$ cat src/rtl/rv32i_ctrl_pkg.sv
// Shared constants for the RV32I multi-cycle controller: FSM state codes,
// opcodes, ALU control encodings and write-back select codes.
package rv32i_ctrl_pkg;

  localparam logic [2:0] ST_FETCH   = 3'd0;
  localparam logic [2:0] ST_DECODE  = 3'd1;
  localparam logic [2:0] ST_EXECUTE = 3'd2;
  localparam logic [2:0] ST_MEM     = 3'd3;
  localparam logic [2:0] ST_WB      = 3'd4;
  localparam logic [2:0] ST_TRAP    = 3'd5;

  localparam logic [6:0] OP_R     = 7'b0110011;
  localparam logic [6:0] OP_I     = 7'b0010011;
  localparam logic [6:0] OP_IL    = 7'b0000011;
  localparam logic [6:0] OP_S     = 7'b0100011;
  localparam logic [6:0] OP_B     = 7'b1100011;
  localparam logic [6:0] OP_LUI   = 7'b0110111;
  localparam logic [6:0] OP_AUIPC = 7'b0010111;
  localparam logic [6:0] OP_JAL   = 7'b1101111;
  localparam logic [6:0] OP_JALR  = 7'b1100111;

  localparam logic [3:0] ALU_ADD  = 4'b0000;
  localparam logic [3:0] ALU_SUB  = 4'b1000;
  localparam logic [3:0] ALU_SLL  = 4'b0001;
  localparam logic [3:0] ALU_SLT  = 4'b0010;
  localparam logic [3:0] ALU_SLTU = 4'b0011;
  localparam logic [3:0] ALU_XOR  = 4'b0100;
  localparam logic [3:0] ALU_SRL  = 4'b0101;
  localparam logic [3:0] ALU_SRA  = 4'b1101;
  localparam logic [3:0] ALU_OR   = 4'b0110;
  localparam logic [3:0] ALU_AND  = 4'b0111;

  localparam logic [2:0] WSEL_ALU   = 3'd0;
  localparam logic [2:0] WSEL_DMEM  = 3'd1;
  localparam logic [2:0] WSEL_IMM   = 3'd2;
  localparam logic [2:0] WSEL_PCIMM = 3'd3;
  localparam logic [2:0] WSEL_PC4   = 3'd4;

  typedef enum logic [3:0] {
    IC_ALU_R,
    IC_ALU_I,
    IC_LOAD,
    IC_STORE,
    IC_BRANCH,
    IC_LUI,
    IC_AUIPC,
    IC_JAL,
    IC_JALR,
    IC_ILLEGAL
  } instr_class_e;

  function automatic instr_class_e classify(input logic [6:0] opcode);
    instr_class_e c;
    case (opcode)
      OP_R:     c = IC_ALU_R;
      OP_I:     c = IC_ALU_I;
      OP_IL:    c = IC_LOAD;
      OP_S:     c = IC_STORE;
      OP_B:     c = IC_BRANCH;
      OP_LUI:   c = IC_LUI;
      OP_AUIPC: c = IC_AUIPC;
      OP_JAL:   c = IC_JAL;
      OP_JALR:  c = IC_JALR;
      default:  c = IC_ILLEGAL;
    endcase
    return c;
  endfunction

endpackage

$ cat src/rtl/alu_decoder.sv
// Combinational ALU-control decode from {opcode, funct3, funct7[5]}.
module alu_decoder
  import rv32i_ctrl_pkg::*;
(
  input  logic [6:0] opcode,
  input  logic [2:0] funct3,
  input  logic       funct7_5,
  output logic [3:0] alu_controls
);

  always_comb begin
    alu_controls = ALU_ADD;
    case (opcode)
      OP_R: alu_controls = {funct7_5, funct3};
      // bit 30 is part of the immediate except for the shift-right pair
      OP_I: alu_controls = {funct7_5 & (funct3 == 3'b101), funct3};
      OP_B: alu_controls = {1'b0, funct3};
      default: alu_controls = ALU_ADD;
    endcase
  end

endmodule

$ cat src/rtl/multicycle_ctrl.sv
// Multi-cycle RV32I control FSM: fetch/decode/execute/mem/write-back sequencing.
// Optional ILLEGAL_INSTR_TRAP_EN: unknown opcodes enter a sticky TRAP state.
//
// state   | meaning
// FETCH   | imem_req high, wait for imem_ready, load IR
// DECODE  | selects settle from the latched instruction
// EXECUTE | retire ALU/branch/jump, or proceed to MEM for load/store
// MEM     | dmem_req held until dmem_ready
// WB      | load data written back to the register file
// TRAP    | illegal instruction, halted until reset
module multicycle_ctrl
  import rv32i_ctrl_pkg::*;
(
  input  logic        clk,
  input  logic        reset_n,
  input  logic [31:0] instr_code,
  output logic        imem_req,
  input  logic        imem_ready,
  output logic        ir_en,
  output logic        dmem_req,
  output logic        dmem_we,
  output logic [2:0]  dmem_size,
  input  logic        dmem_ready,
  output logic        pc_en,
  output logic [3:0]  alu_controls,
  output logic        reg_wr_en,
  output logic        aluSrcMux_sel,
  output logic [2:0]  RegWdataSel,
  output logic        Branch,
  output logic        jal,
  output logic        jalr,
  output logic [31:0] instret,
  output logic        halted
);

  logic [2:0]   state_q, state_d;
  logic [31:0]  instret_q;
  logic [3:0]   dec_alu;
  logic         sel_valid;
  logic         unused_instr;
  instr_class_e iclass;

  assign iclass       = classify(instr_code[6:0]);
  assign unused_instr = ^{instr_code[31], instr_code[29:15], instr_code[11:7]};

  alu_decoder u_alu_decoder (
    .opcode       (instr_code[6:0]),
    .funct3       (instr_code[14:12]),
    .funct7_5     (instr_code[30]),
    .alu_controls (dec_alu)
  );

  // Selects are live from DECODE to the end of the instruction, never in FETCH.
  assign sel_valid = reset_n && ((state_q == ST_DECODE) || (state_q == ST_EXECUTE) ||
                                 (state_q == ST_MEM) || (state_q == ST_WB));

  always_comb begin
    state_d   = state_q;
    imem_req  = 1'b0;
    ir_en     = 1'b0;
    dmem_req  = 1'b0;
    dmem_we   = 1'b0;
    pc_en     = 1'b0;
    reg_wr_en = 1'b0;
    if (reset_n) begin
      case (state_q)
        ST_FETCH: begin
          imem_req = 1'b1;
          if (imem_ready) begin
            ir_en   = 1'b1;
            state_d = ST_DECODE;
          end
        end
        ST_DECODE: state_d = ST_EXECUTE;
        ST_EXECUTE: begin
          case (iclass)
            IC_ALU_R, IC_ALU_I, IC_LUI, IC_AUIPC, IC_JAL, IC_JALR: begin
              reg_wr_en = 1'b1;
              pc_en     = 1'b1;
              state_d   = ST_FETCH;
            end
            IC_BRANCH: begin
              pc_en   = 1'b1;
              state_d = ST_FETCH;
            end
            IC_LOAD, IC_STORE: state_d = ST_MEM;
            default: begin
`ifdef ILLEGAL_INSTR_TRAP_EN
              state_d = ST_TRAP;
`else
              pc_en   = 1'b1;
              state_d = ST_FETCH;
`endif
            end
          endcase
        end
        ST_MEM: begin
          dmem_req = 1'b1;
          dmem_we  = (iclass == IC_STORE);
          if (dmem_ready) begin
            if (iclass == IC_STORE) begin
              pc_en   = 1'b1;
              state_d = ST_FETCH;
            end else begin
              state_d = ST_WB;
            end
          end
        end
        ST_WB: begin
          reg_wr_en = 1'b1;
          pc_en     = 1'b1;
          state_d   = ST_FETCH;
        end
`ifdef ILLEGAL_INSTR_TRAP_EN
        ST_TRAP: state_d = ST_TRAP;
`endif
        default: state_d = ST_FETCH;
      endcase
    end
  end

  always_comb begin
    alu_controls  = ALU_ADD;
    aluSrcMux_sel = 1'b0;
    RegWdataSel   = WSEL_ALU;
    Branch        = 1'b0;
    jal           = 1'b0;
    jalr          = 1'b0;
    dmem_size     = 3'b000;
    if (sel_valid) begin
      alu_controls = dec_alu;
      case (iclass)
        IC_ALU_I:  aluSrcMux_sel = 1'b1;
        IC_LOAD: begin
          aluSrcMux_sel = 1'b1;
          RegWdataSel   = WSEL_DMEM;
          dmem_size     = instr_code[14:12];
        end
        IC_STORE: begin
          aluSrcMux_sel = 1'b1;
          dmem_size     = instr_code[14:12];
        end
        IC_BRANCH: Branch = 1'b1;
        IC_LUI:    RegWdataSel = WSEL_IMM;
        IC_AUIPC:  RegWdataSel = WSEL_PCIMM;
        IC_JAL: begin
          jal         = 1'b1;
          RegWdataSel = WSEL_PC4;
        end
        IC_JALR: begin
          jal           = 1'b1;
          jalr          = 1'b1;
          aluSrcMux_sel = 1'b1;
          RegWdataSel   = WSEL_PC4;
        end
        default: ;
      endcase
    end
  end

  always_ff @(posedge clk or negedge reset_n) begin
    if (!reset_n) begin
      state_q   <= ST_FETCH;
      instret_q <= 32'd0;
    end else begin
      state_q <= state_d;
      if (pc_en) instret_q <= instret_q + 32'd1;
    end
  end

  assign instret = instret_q;

`ifdef ILLEGAL_INSTR_TRAP_EN
  assign halted = reset_n && (state_q == ST_TRAP);
`else
  assign halted = 1'b0;
`endif

endmodule

$ cat config.mk
export PLATFORM = asap7
export DESIGN_NAME = multicycle_ctrl
export DESIGN_NICKNAME = d
export VERILOG_FILES = /design/src/rtl/rv32i_ctrl_pkg.sv /design/src/rtl/alu_decoder.sv /design/src/rtl/multicycle_ctrl.sv
export SDC_FILE = /design/constraint.sdc
export NUM_CORES = 1
export LEC_CHECK = 0
export BUFFER_PORTS_ARGS = -buffer_cell BUFx2_ASAP7_75t_R
export CAP_MARGIN = 20
export CELL_PAD_IN_SITES_DETAIL_PLACEMENT = 1
export CELL_PAD_IN_SITES_GLOBAL_PLACEMENT = 2
export CORE_ASPECT_RATIO = 0.5
export CORE_MARGIN = 3
export CORE_UTILIZATION = 32
export CORNER = BC
export DETAILED_ROUTE_END_ITERATION = 8
export PLACE_DENSITY_LB_ADDON = 0.1
export SLEW_MARGIN = 20
export SYNTH_ARGS = -nofsm -noshare
export SYNTH_HDL_FRONTEND = slang
export SYNTH_SLANG_ARGS = --single-unit
$ cat constraint.sdc
# times in ps, capacitances in fF
create_clock -name clk -period 400 [get_ports clk]
set_clock_uncertainty 10 [all_clocks]
set_input_delay 120 -clock clk [delete_from_list [all_inputs] [get_ports clk]]
set_output_delay 120 -clock clk [all_outputs]
set_load 1 [all_outputs]
Word-level counts from Yosys, hierarchy flattened --
Cells that the tools add are included.
Word-level totals: flip-flop bits (word level) 35, output and inout port bits 53, input port bits 36
Cells by class: add/sub/neg operators 1, multiplexer cells 37, equal/unequal tests 24, reductions and logical operators 11, bitwise gates (word level) 1
Operators by type and width (count):
- one-hot mux 4 bit (9 select lines) | 1
- adder 32 x 1 -> 32 bit, second input constant | 1
- one-hot mux 3 bit (4 select lines) | 2
- 2-to-1 mux 1 bit | 23
- equality test 7 x 6 -> 1 bit, second input constant | 3
- equality test 7 bit, second input constant | 3
- 2-to-1 mux 3 bit | 6
- equality test 4 x 3 -> 1 bit, second input constant | 4
- equality test 7 x 5 -> 1 bit, second input constant | 2
- one-hot mux 4 bit (3 select lines) | 1
- equality test 4 x 2 -> 1 bit, second input constant | 2
- equality test 7 x 2 -> 1 bit, second input constant | 1
- equality test 3 x 2 -> 1 bit, second input constant | 2
- equality test 3 bit, second input constant | 2
- OR reduction 6 bit | 1
- equality test 4 x 1 -> 1 bit, second input constant | 1
- equality test 4 bit, second input constant | 1
- logical NOT 4 bit | 1
- 2-to-1 mux 4 bit | 1
- != test 2 bit, second input constant | 2
- OR reduction 2 bit | 2
- OR reduction 4 bit | 1
- equality test 3 x 1 -> 1 bit, second input constant | 1
- logical NOT 3 bit | 1
- 7 further kinds | 9

Logic depth before layout (Yosys ltp) --
Gate-level depths: netlist (run 1).
word-level depth 7, gate-level depth with buffers 8, depth with buffers taken out 6

By module --
A second synthesis (run 1) with hierarchy kept.
Second synthesis, totals: cells, all modules 233, area total of the unflattened synthesis 32.382 um2
By module, submodules not included:
- multicycle_ctrl | cells an instance 219, instances 1, area each 31.245 um2, seq. area each 13.268 um2
- alu_decoder | cells an instance 14, instances 1, area each 1.137 um2, seq. area each 0.000 um2

Least setup slack after synthesis (run 1) --
No wires, ideal clock.
path type input to output, start point input port instr_code[1], end point output port pc_en, arrival time 249.6 ps, data required time 270.0 ps, cell stages on the path 6, setup slack 20.4 ps, cells stage by stage AND2x2 -> AND5x1 -> OR3x1 -> NAND3x1 -> BUFx2 -> INVx1
Between the ends: longest elaborated chain between the ends 7, elaborated cells on any way between the ends 18
Ends and longest elaborated chain:
- start, declared | line multicycle_ctrl.sv:16 | input logic [31:0] instr_code,
- equality test 7 bit (tied with other cells) | line rv32i_ctrl_pkg.sv:54 | case (opcode)
- one-hot mux 4 bit (9 select lines) * | line rv32i_ctrl_pkg.sv:54
- equality test 4 x 2 -> 1 bit, on equally long branches | line multicycle_ctrl.sv:76, multicycle_ctrl.sv:101
- 2-to-1 mux 1 bit / OR reduction 2 bit (equally long branches)
- 2-to-1 mux 1 bit, on equally long branches | line multicycle_ctrl.sv:100, multicycle_ctrl.sv:76
- one-hot mux 1 bit (3 select lines) * | line multicycle_ctrl.sv:66 | case (state_q)
- 2-to-1 mux 1 bit * | line multicycle_ctrl.sv:65 | if (reset_n) begin
- end, declared | line multicycle_ctrl.sv:24 | output logic pc_en,
Mark *: on every way between the ends. The rest lies on a longest branch, timed or not.

Worst setup path in the final report (run 1) --
start point input port instr_code[4], end point output port reg_wr_en
Between the ends: longest elaborated chain between the ends 7, elaborated cells on any way between the ends 20
Ends and longest elaborated chain:
- equality test 7 bit (tied with other cells) | line rv32i_ctrl_pkg.sv:54
- one-hot mux 4 bit (9 select lines) * | line rv32i_ctrl_pkg.sv:54
- equality test 4 bit (tied with other cells) | line multicycle_ctrl.sv:76 | case (iclass)
- OR reduction 6 bit * | line multicycle_ctrl.sv:76
- 2-to-1 mux 1 bit * | line multicycle_ctrl.sv:76
- one-hot mux 1 bit (2 select lines) * | line multicycle_ctrl.sv:66
- 2-to-1 mux 1 bit * | line multicycle_ctrl.sv:65
- end, declared | line multicycle_ctrl.sv:26 | output logic reg_wr_en,
Marks and branches as above.

==> summary.txt, run 1 <==
Run status
  • Run status: complete, no violations

Synthesis
  • Number of standard cells after synthesis: approximately 230
  • Share of synthesized area occupied by flip-flops and latches: approximately 41%
  • Number of unique standard cell types used by synthesis: 29
  • Total number of yosys warnings: 1
  • Yosys reg bits: 35
  • Post-Syn Area: 32.1 um^2
  • Mean Syn Cell Area: 0.138 um^2

Setup path
  • Worst Path Class, Setup: in2out
  • Top Family by Delay on Critical Path: simple AND/OR/NAND/NOR gates
  • Launching element of the worst setup path: instr_code[4]
  • Longest individual stage delay on the worst path: 30 ps
  • Critical path required time: 270 ps
  • R2R Setup Slk: ~110 ps
  • Launching element type of the critical path: input port
  • Data arrival time of the critical path: roughly 260 ps
  • Cell with the biggest individual delay on the critical path: AND3x1_ASAP7_75t_R
  • Path length in cells of the critical path: 8
  • Worst path buffer plus inverter count: 3
  • Highest net fanout along the worst path: 5
  • Crit path capture type: output pin
  • RR Startpoint: instret[1]
  • Capturing instance or port of the critical path: reg_wr_en
  • CP cell instances: BUFx2 -> INVx1 -> AND3x1 -> AND3x1 -> AO21x1 -> AO21x1 -> AND2x2 -> BUFx2
  • Endpoint of the most critical register-to-register path: instret[23]
  • Worst r2r path cells: 5

Power
  • Power density cells: just over 9000 mW/mm^2
  • Leakage power: between 20 and 25 nW
  • Largest voltage drop on the vdd net: between 2 and 2.5 mV

Layout
  • Number of inserted diodes: 0
  • Fin nets: approximately 370
  • Area Growth Syn to Fin: 25.6%
  • Share of layout cells above drive strength 1: roughly 38%
  • Filler cells: 631

CTS
  • Count of instances resized after the clock tree is built: 0
  • Maximum buffer depth of the clock tree: 2
  • Post-cts hold buffer count: 0
  • Clock latency of the later-clocked register in the worst-skew pair: approximately 42 ps
  • Number of H-tree branching levels: 2
  • Number of buffers added for setup after CTS: 0
  • Root buffer cell: BUFx4_ASAP7_75t_R
  • TritonCTS clock tree: done
  • Total number of clock tree sinks: 35
  • Clock buffer count from CTS: 5
  • Clock input transition at the sequential cells of the worst setup and hold paths: roughly 18 ps

Die
  • Width of the die: ~20 um
  • Std-Cell Core Area: about 95 um^2
  • Initial Utilization: between 30 and 40%
  • Area enclosed by the die boundary: between 200 and 300 um^2
  • I/O pin count: a little under 90
  • Core Rows: 25
  • Floorplan die height: about 13 um

Route
  • Wirelength per Cell: 2.23 um
  • DR vias: 2409
  • Number of nets with antenna violations after detailed routing: 0
  • Sum of routed wire length over all layers: approximately 860 um
  • DRC: 0
  • DR iter-0 viols: 52
  • First drt pass iteration count: 4
  • Ratio of routed vias to standard cells: 6.29

STA
  • Final critical-path setup slack: about 13 ps
  • Part of the cycle the worst path needs: 96.7%
  • Final setup violation count: 0
  • Crit path time final: 387 ps
  • Unrepaired setup endpoints after global routing: no
  • Number of max-slew violations in the final report: 0
  • Hold violation count in the final report: 0
  • Final TNS setup: 0 ps
  • Headroom to the max-slew limit: 77.4%
  • Highest clock rate: approximately 2600 MHz
  • Slew at the pin closest to its max-slew limit: between 70 and 80 ps

Global route
  • Wire length of the first global-routing pass: approximately 1300 um
  • Via count of the first global-routing pass: approximately 2.4k
  • Overall track demand over capacity in global routing: 3.97%
  • Grt total ovfl: 0
  • Pin count of the biggest net entering global routing: 33

Job
  • Number of violations of the max-capacitance limit: 0

Placement
  • Setup slack after placement: between 10 and 15 ps
  • Placer congestion estimate: about 0.51
  • Detailed Place HPWL: ~690 um
  • Number of buffers added on ports: 66

Hold path
  • Class of the tightest hold or removal check: reg2reg
-- state kept, by name, summed over array words and instances (netlist names) --
| register | cells |
|---|---|
| instret | 32 |
| state_q | 3 |
-- report_power, final --
group / switching, mW / total [mW] / internal (mW)
combinational: 0.0689 / 0.133 / 0.0640
clock: 0.0473 / 0.0988 / 0.0514
sequential: 0.0242 / 0.134 / 0.110
total: 0.140 / 0.366 / 0.225
-- layer usage --
metal	vias up	wire, um	GRT usage (%)
M1	931	-	-
M2	1318	304	7.36
M3	116	388	7.52
M4	44	109	2.95
M5	0	53	1.67
M6	0	0	0
M7	-	0	0
-- area by class of cell --
class	count	area, um^2	area share, %
Tie cell	36	1.57	3.90
Tap cell	50	1.46	3.62
Timing Repair Buffer	71	5.31	13.2
Inverter	42	1.84	4.56
Sequential cell	35	13.3	32.9
Clock buffer	7	0.816	2.02
Multi-Input combinational cell	141	16.0	39.6
Clock inverter	1	0.0875	0.217
-- cell usage after synthesis --
| master | instances | area, um^2 |
|---|---|---|
| AND2x2_ASAP7_75t_R | 15 | 1.31 |
| AND3x1_ASAP7_75t_R | 12 | 1.05 |
| AND4x1_ASAP7_75t_R | 2 | 0.204 |
| AND5x1_ASAP7_75t_R | 2 | 0.233 |
| AO21x1_ASAP7_75t_R | 5 | 0.437 |
| AO22x1_ASAP7_75t_R | 1 | 0.131 |
| AO32x1_ASAP7_75t_R | 2 | 0.233 |
| AOI21x1_ASAP7_75t_R | 2 | 0.233 |
| AOI22x1_ASAP7_75t_R | 1 | 0.146 |
| BUFx2_ASAP7_75t_R | 11 | 0.802 |
| BUFx6f_ASAP7_75t_R | 1 | 0.146 |
| DFFASRHQNx1_ASAP7_75t_R | 35 | 13.3 |
| INVx1_ASAP7_75t_R | 42 | 1.84 |
| NAND2x1_ASAP7_75t_R | 3 | 0.262 |
| NAND3x1_ASAP7_75t_R | 1 | 0.160 |
| NOR2x1_ASAP7_75t_R | 4 | 0.350 |
| OA211x2_ASAP7_75t_R | 3 | 0.350 |
| OA21x2_ASAP7_75t_R | 4 | 0.408 |
| OAI21x1_ASAP7_75t_R | 7 | 0.816 |
| OR2x2_ASAP7_75t_R | 2 | 0.175 |
| OR3x1_ASAP7_75t_R | 14 | 1.22 |
| OR4x1_ASAP7_75t_R | 21 | 2.14 |
| OR4x2_ASAP7_75t_R | 1 | 0.117 |
| OR5x1_ASAP7_75t_R | 9 | 1.05 |
| TIEHIx1_ASAP7_75t_R | 1 | 0.0437 |
| TIELOx1_ASAP7_75t_R | 1 | 0.0437 |
| XNOR2x1_ASAP7_75t_R | 9 | 1.57 |
| XNOR2x2_ASAP7_75t_R | 20 | 3.21 |
| XOR2x2_ASAP7_75t_R | 1 | 0.160 |
-- cells in the final DEF, fill, tap and decap left out, types with 2 or more instances in the layout --
cell,count
AND2x2_ASAP7_75t_R,15
AND3x1_ASAP7_75t_R,12
AND4x1_ASAP7_75t_R,2
AND5x1_ASAP7_75t_R,2
AO21x1_ASAP7_75t_R,5
AO32x1_ASAP7_75t_R,2
AOI21x1_ASAP7_75t_R,2
BUFx2_ASAP7_75t_R,67
BUFx3_ASAP7_75t_R,4
BUFx4_ASAP7_75t_R,5
DFFASRHQNx1_ASAP7_75t_R,35
INVx1_ASAP7_75t_R,42
NAND2x1_ASAP7_75t_R,3
NOR2x1_ASAP7_75t_R,4
OA211x2_ASAP7_75t_R,3
OA21x2_ASAP7_75t_R,4
OAI21x1_ASAP7_75t_R,7
OR2x2_ASAP7_75t_R,2
OR3x1_ASAP7_75t_R,14
OR4x1_ASAP7_75t_R,21
OR5x1_ASAP7_75t_R,9
TIEHIx1_ASAP7_75t_R,35
XNOR2x1_ASAP7_75t_R,9
XNOR2x2_ASAP7_75t_R,20
-- per-stage QoR --
stage / cells / power, mW / area [um^2] / utilization, % / hold slack [ps]
2_1_floorplan: 266 / 0.239 / 33.6 / - / 32.4
3_3_place_gp: 375 / 0.271 / 39.4 / 41.4 / 31.7
3_5_place_dp: 375 / 0.272 / 39.4 / 41.4 / 32.2
4_1_cts: 383 / 0.370 / 40.3 / 42.4 / 32.5
5_1_grt: 383 / 0.383 / 40.3 / 42.4 / 33.8
6_report: 383 / 0.366 / 40.3 / 42.4 / 32.2
-- worst min-delay path by stage --
stage | startpoint | to | slack (ps) | cells past startpoint
final | instret[31] | instret[31] | 32 | 2
after global routing | instret[31] | instret[31] | 34 | 2
after CTS | instret[31] | instret[31] | 33 | 2
after detailed placement | instret[31] | instret[31] | 32 | 2
after global placement | instret[31] | instret[31] | 32 | 2
after floorplan | instret[31] | instret[31] | 32 | 2
-- cells by family after synthesis --
| logic type | Yosys count | share of synthesized area [%] |
|---|---|---|
| AO/OA/AOI/OAI | 25 | 8.58 |
| other | 2 | 0.272 |
| AND/OR/NAND/NOR | 86 | 25.8 |
| buffers and inverters | 54 | 8.67 |
| flip-flops | 35 | 41.3 |
| XOR/XNOR | 30 | 15.4 |
-- worst min-delay path: cells and delay by family, from the launching register on --
kind,cells,cell delay [ps]
flip-flops,1,39
XOR/XNOR,1,7
buffers and inverters,1,9
No activity file was read; power rests on OpenSTA's default activity.
==> inputs of run 2 (changes only) <==
--- a/config.mk
+++ b/config.mk
@@ -15,6 +15,7 @@
 export CORNER = BC
 export DETAILED_ROUTE_END_ITERATION = 8
 export PLACE_DENSITY_LB_ADDON = 0.1
+export REMOVE_ABC_BUFFERS = 1
 export SLEW_MARGIN = 20
 export SYNTH_ARGS = -nofsm -noshare
 export SYNTH_HDL_FRONTEND = slang
==> constraint.sdc (replaced) <==
# times in ps, capacitances in fF
create_clock -name clk -period 400 [get_ports clk]
set_clock_uncertainty 10 [all_clocks]
set_input_delay 20 -clock clk [delete_from_list [all_inputs] [get_ports clk]]
set_output_delay 20 -clock clk [all_outputs]
set_load 1 [all_outputs]
==> run 2 against run 1 <==
  * The flow now finishes with violations (negative hold slack)
  * Count of clock-buffer cells in the layout is 1 higher
  * Global-route usage hardly changed
  * Die area unchanged
  * Core utilization shrank 0.23 points
  * Critical path depth decreased by 1
  * Combinational power about the same
  * Largest power group unchanged
  * Largest cell class unchanged
  * Register-to-register slack got worse by 7 ps
  * Total power rose by 0.75%
  * Setup slack gained 66 ps
  * Sequential share of layout area up 0.18 points
==> summary.txt, run 2 (same netlist as run 1, synthesis figures left out) <==
Placement
  • Setup slack after placement: 108 ps (+93.4 ps)
  • Detailed Place HPWL: 690 um (about the same)
  • Number of buffers added on ports: 66 (unchanged)
  • Placer congestion estimate: 0.530 (+2.9%)

Setup path
  • Path length in cells of the critical path: 7 (-1)
  • Highest net fanout along the worst path: 20 (+15)
  • Launching element type of the critical path: flip-flop
  • Longest individual stage delay on the worst path: 64 ps (+34 ps)
  • CP cell instances: NAND2x1 -> NOR2x1 -> OR3x1 -> NAND3x1 -> BUFx3 -> INVx1 -> BUFx2
  • Top Family by Delay on Critical Path: simple AND/OR/NAND/NOR gates
  • Cell with the biggest individual delay on the critical path: DFFASRHQNx1_ASAP7_75t_R
  • Data arrival time of the critical path: 291 ps (+34 ps)
  • Crit path capture type: output pin
  • Worst r2r path cells: 7 (+2)
  • Critical path required time: 370 ps (+100 ps)
  • Worst path buffer plus inverter count: 3 (unchanged)
  • Worst Path Class, Setup: reg2out

Global route
  • Pin count of the biggest net entering global routing: 43 (+30%)
  • Wire length of the first global-routing pass: 1330 um (-0.82%)
  • Overall track demand over capacity in global routing: 3.98% (+0.0046 points)
  • Via count of the first global-routing pass: 2415 (+0.17%)
  • Grt total ovfl: 0 (unchanged)

Job
  • Number of violations of the max-capacitance limit: 0 (unchanged)

CTS
  • Maximum buffer depth of the clock tree: 2 (unchanged)
  • Total number of clock tree sinks: 35 (unchanged)
  • Count of instances resized after the clock tree is built: 0 (unchanged)
  • Post-cts hold buffer count: 1 (+1)
  • Root buffer cell: BUFx4_ASAP7_75t_R
  • Clock buffer count from CTS: 5 (unchanged)
  • Clock latency of the later-clocked register in the worst-skew pair: 41 ps (about the same)
  • Number of H-tree branching levels: 2 (unchanged)
  • Clock input transition at the sequential cells of the worst setup and hold paths: 16 ps (about the same)
  • Number of buffers added for setup after CTS: 0 (unchanged)
  • TritonCTS clock tree: done

Die
  • Width of the die: 20.2 um (unchanged)
  • Core Rows: 25 (unchanged)
  • Std-Cell Core Area: 95.1 um^2 (unchanged)
  • Area enclosed by the die boundary: 264 um^2 (unchanged)
  • Floorplan die height: 13.1 um (unchanged)
  • Initial Utilization: 33.8% (unchanged)
  • I/O pin count: 89 (unchanged)

Layout
  • Area Growth Syn to Fin: 24.9%
  • Area used by sequential logic in the layout: 13.3 um^2 (unchanged)
  • Most common cell after layout, fill and taps aside: BUFx2_ASAP7_75t_R
  • Commonest non-fill, non-tap cells in the layout: 68 x BUFx2_ASAP7_75t_R, 42 x INVx1_ASAP7_75t_R, 35 x DFFASRHQNx1_ASAP7_75t_R, 35 x TIEHIx1_ASAP7_75t_R, 21 x OR4x1_ASAP7_75t_R
  • Number of inserted diodes: 0 (unchanged)
  • Share of layout cells above drive strength 1: 37.2% (-0.38 points)
  • Max FFs per register: 32 (unchanged)
  • Filler cells: 629 (-0.32%)
  • Fin nets: 366 (-0.54%)
  • Multi-input logic area: 16.0 um^2 (unchanged)

Power
  • Power density cells: 9190 mW/mm^2 (+1.3%)
  • Largest voltage drop on the vdd net: 1.91 mV (-7.5%)
  • Post-layout total power: 0.369 mW (+0.75%)
  • Leakage power: 21.5 nW (-1.1%)

STA
  • Headroom to the max-slew limit: 63.6% (-14 points)
  • Final setup violation count: 0 (unchanged)
  • Final TNS setup: 0 ps (unchanged)
  • Slew at the pin closest to its max-slew limit: 116 ps (+44.2 ps)
  • Final critical-path setup slack: 79.2 ps (+66.1 ps)
  • Number of max-slew violations in the final report: 0 (unchanged)
  • Worst hold margin: -0.562 ps (-32.7 ps)
  • Unrepaired setup endpoints after global routing: no
  • Crit path time final: 321 ps (-66.1 ps)
  • Highest clock rate: 3120 MHz (+21%)
  • Hold violation count in the final report: 4 (+4)
  • Part of the cycle the worst path needs: 80.2% (-17 points)

Route
  • Sum of routed wire length over all layers: 868 um (+1.5%)
  • DR iter-0 viols: 42 (-19%)
  • Ratio of routed vias to standard cells: 6.30 (+0.19%)
  • DR vias: 2401 (-0.33%)
  • Number of nets with antenna violations after detailed routing: 0 (unchanged)
  • Wirelength per Cell: 2.28 um (+2.1%)
  • DRC: 0 (unchanged)
  • First drt pass iteration count: 2 (-2)

Run status
  • Failing checks: negative hold slack
  • Run status: complete, but fails checks

Hold path
  • Class of the tightest hold or removal check: in2async
-- run 2: path summary, 6_finish.rpt --
check	start	end	slack (ps)
setup / recovery	state_q[0]	pc_en	79
hold / removal	reset_n	instret[3]	-0.6
setup reg to reg	state_q[0]	instret[10]	106
hold reg to reg	instret[31]	instret[31]	32
max in group asynchronous	reset_n	instret[23]	356
min in group clk	imem_ready	state_q[0]	3
-- run 2: area by class of cell --
class | count | area share [%]
flip-flops and latches | 35 | 33.1
clock buffers | 8 | 2.33
well taps | 50 | 3.64
inverters | 42 | 4.58
tie cells | 36 | 3.93
multi-input cells | 141 | 39.8
repair buffers | 69 | 12.6
-- run 2: per-stage QoR --
step,utilization (%),cells,cell area [um^2]
6_report,42.2,381,40.1
4_1_cts,42.2,381,40.1
2_1_floorplan,-,254,32.7
5_1_grt,42.2,381,40.1
3_5_place_dp,41.1,372,39.1
3_3_place_gp,41.1,372,39.1
-- run 2: per-layer routing --
metal  global-route usage, %  wire, um  vias up
M7                         0         0        -
M6                         0         0        0
M5                      1.37        39        2
M4                      3.71       144       38
M3                      7.17       370      126
M2                      7.35       312     1305
M1                         -         -      930
-- run 2: power by group --
part	leakage (nW)	switching, mW	total (mW)	internal (mW)
sequential	3.72	0.0244	0.134	0.110
clock	0.728	0.0449	0.100	0.0554
combinational	17.0	0.0702	0.134	0.0635
total	21.5	0.140	0.369	0.229
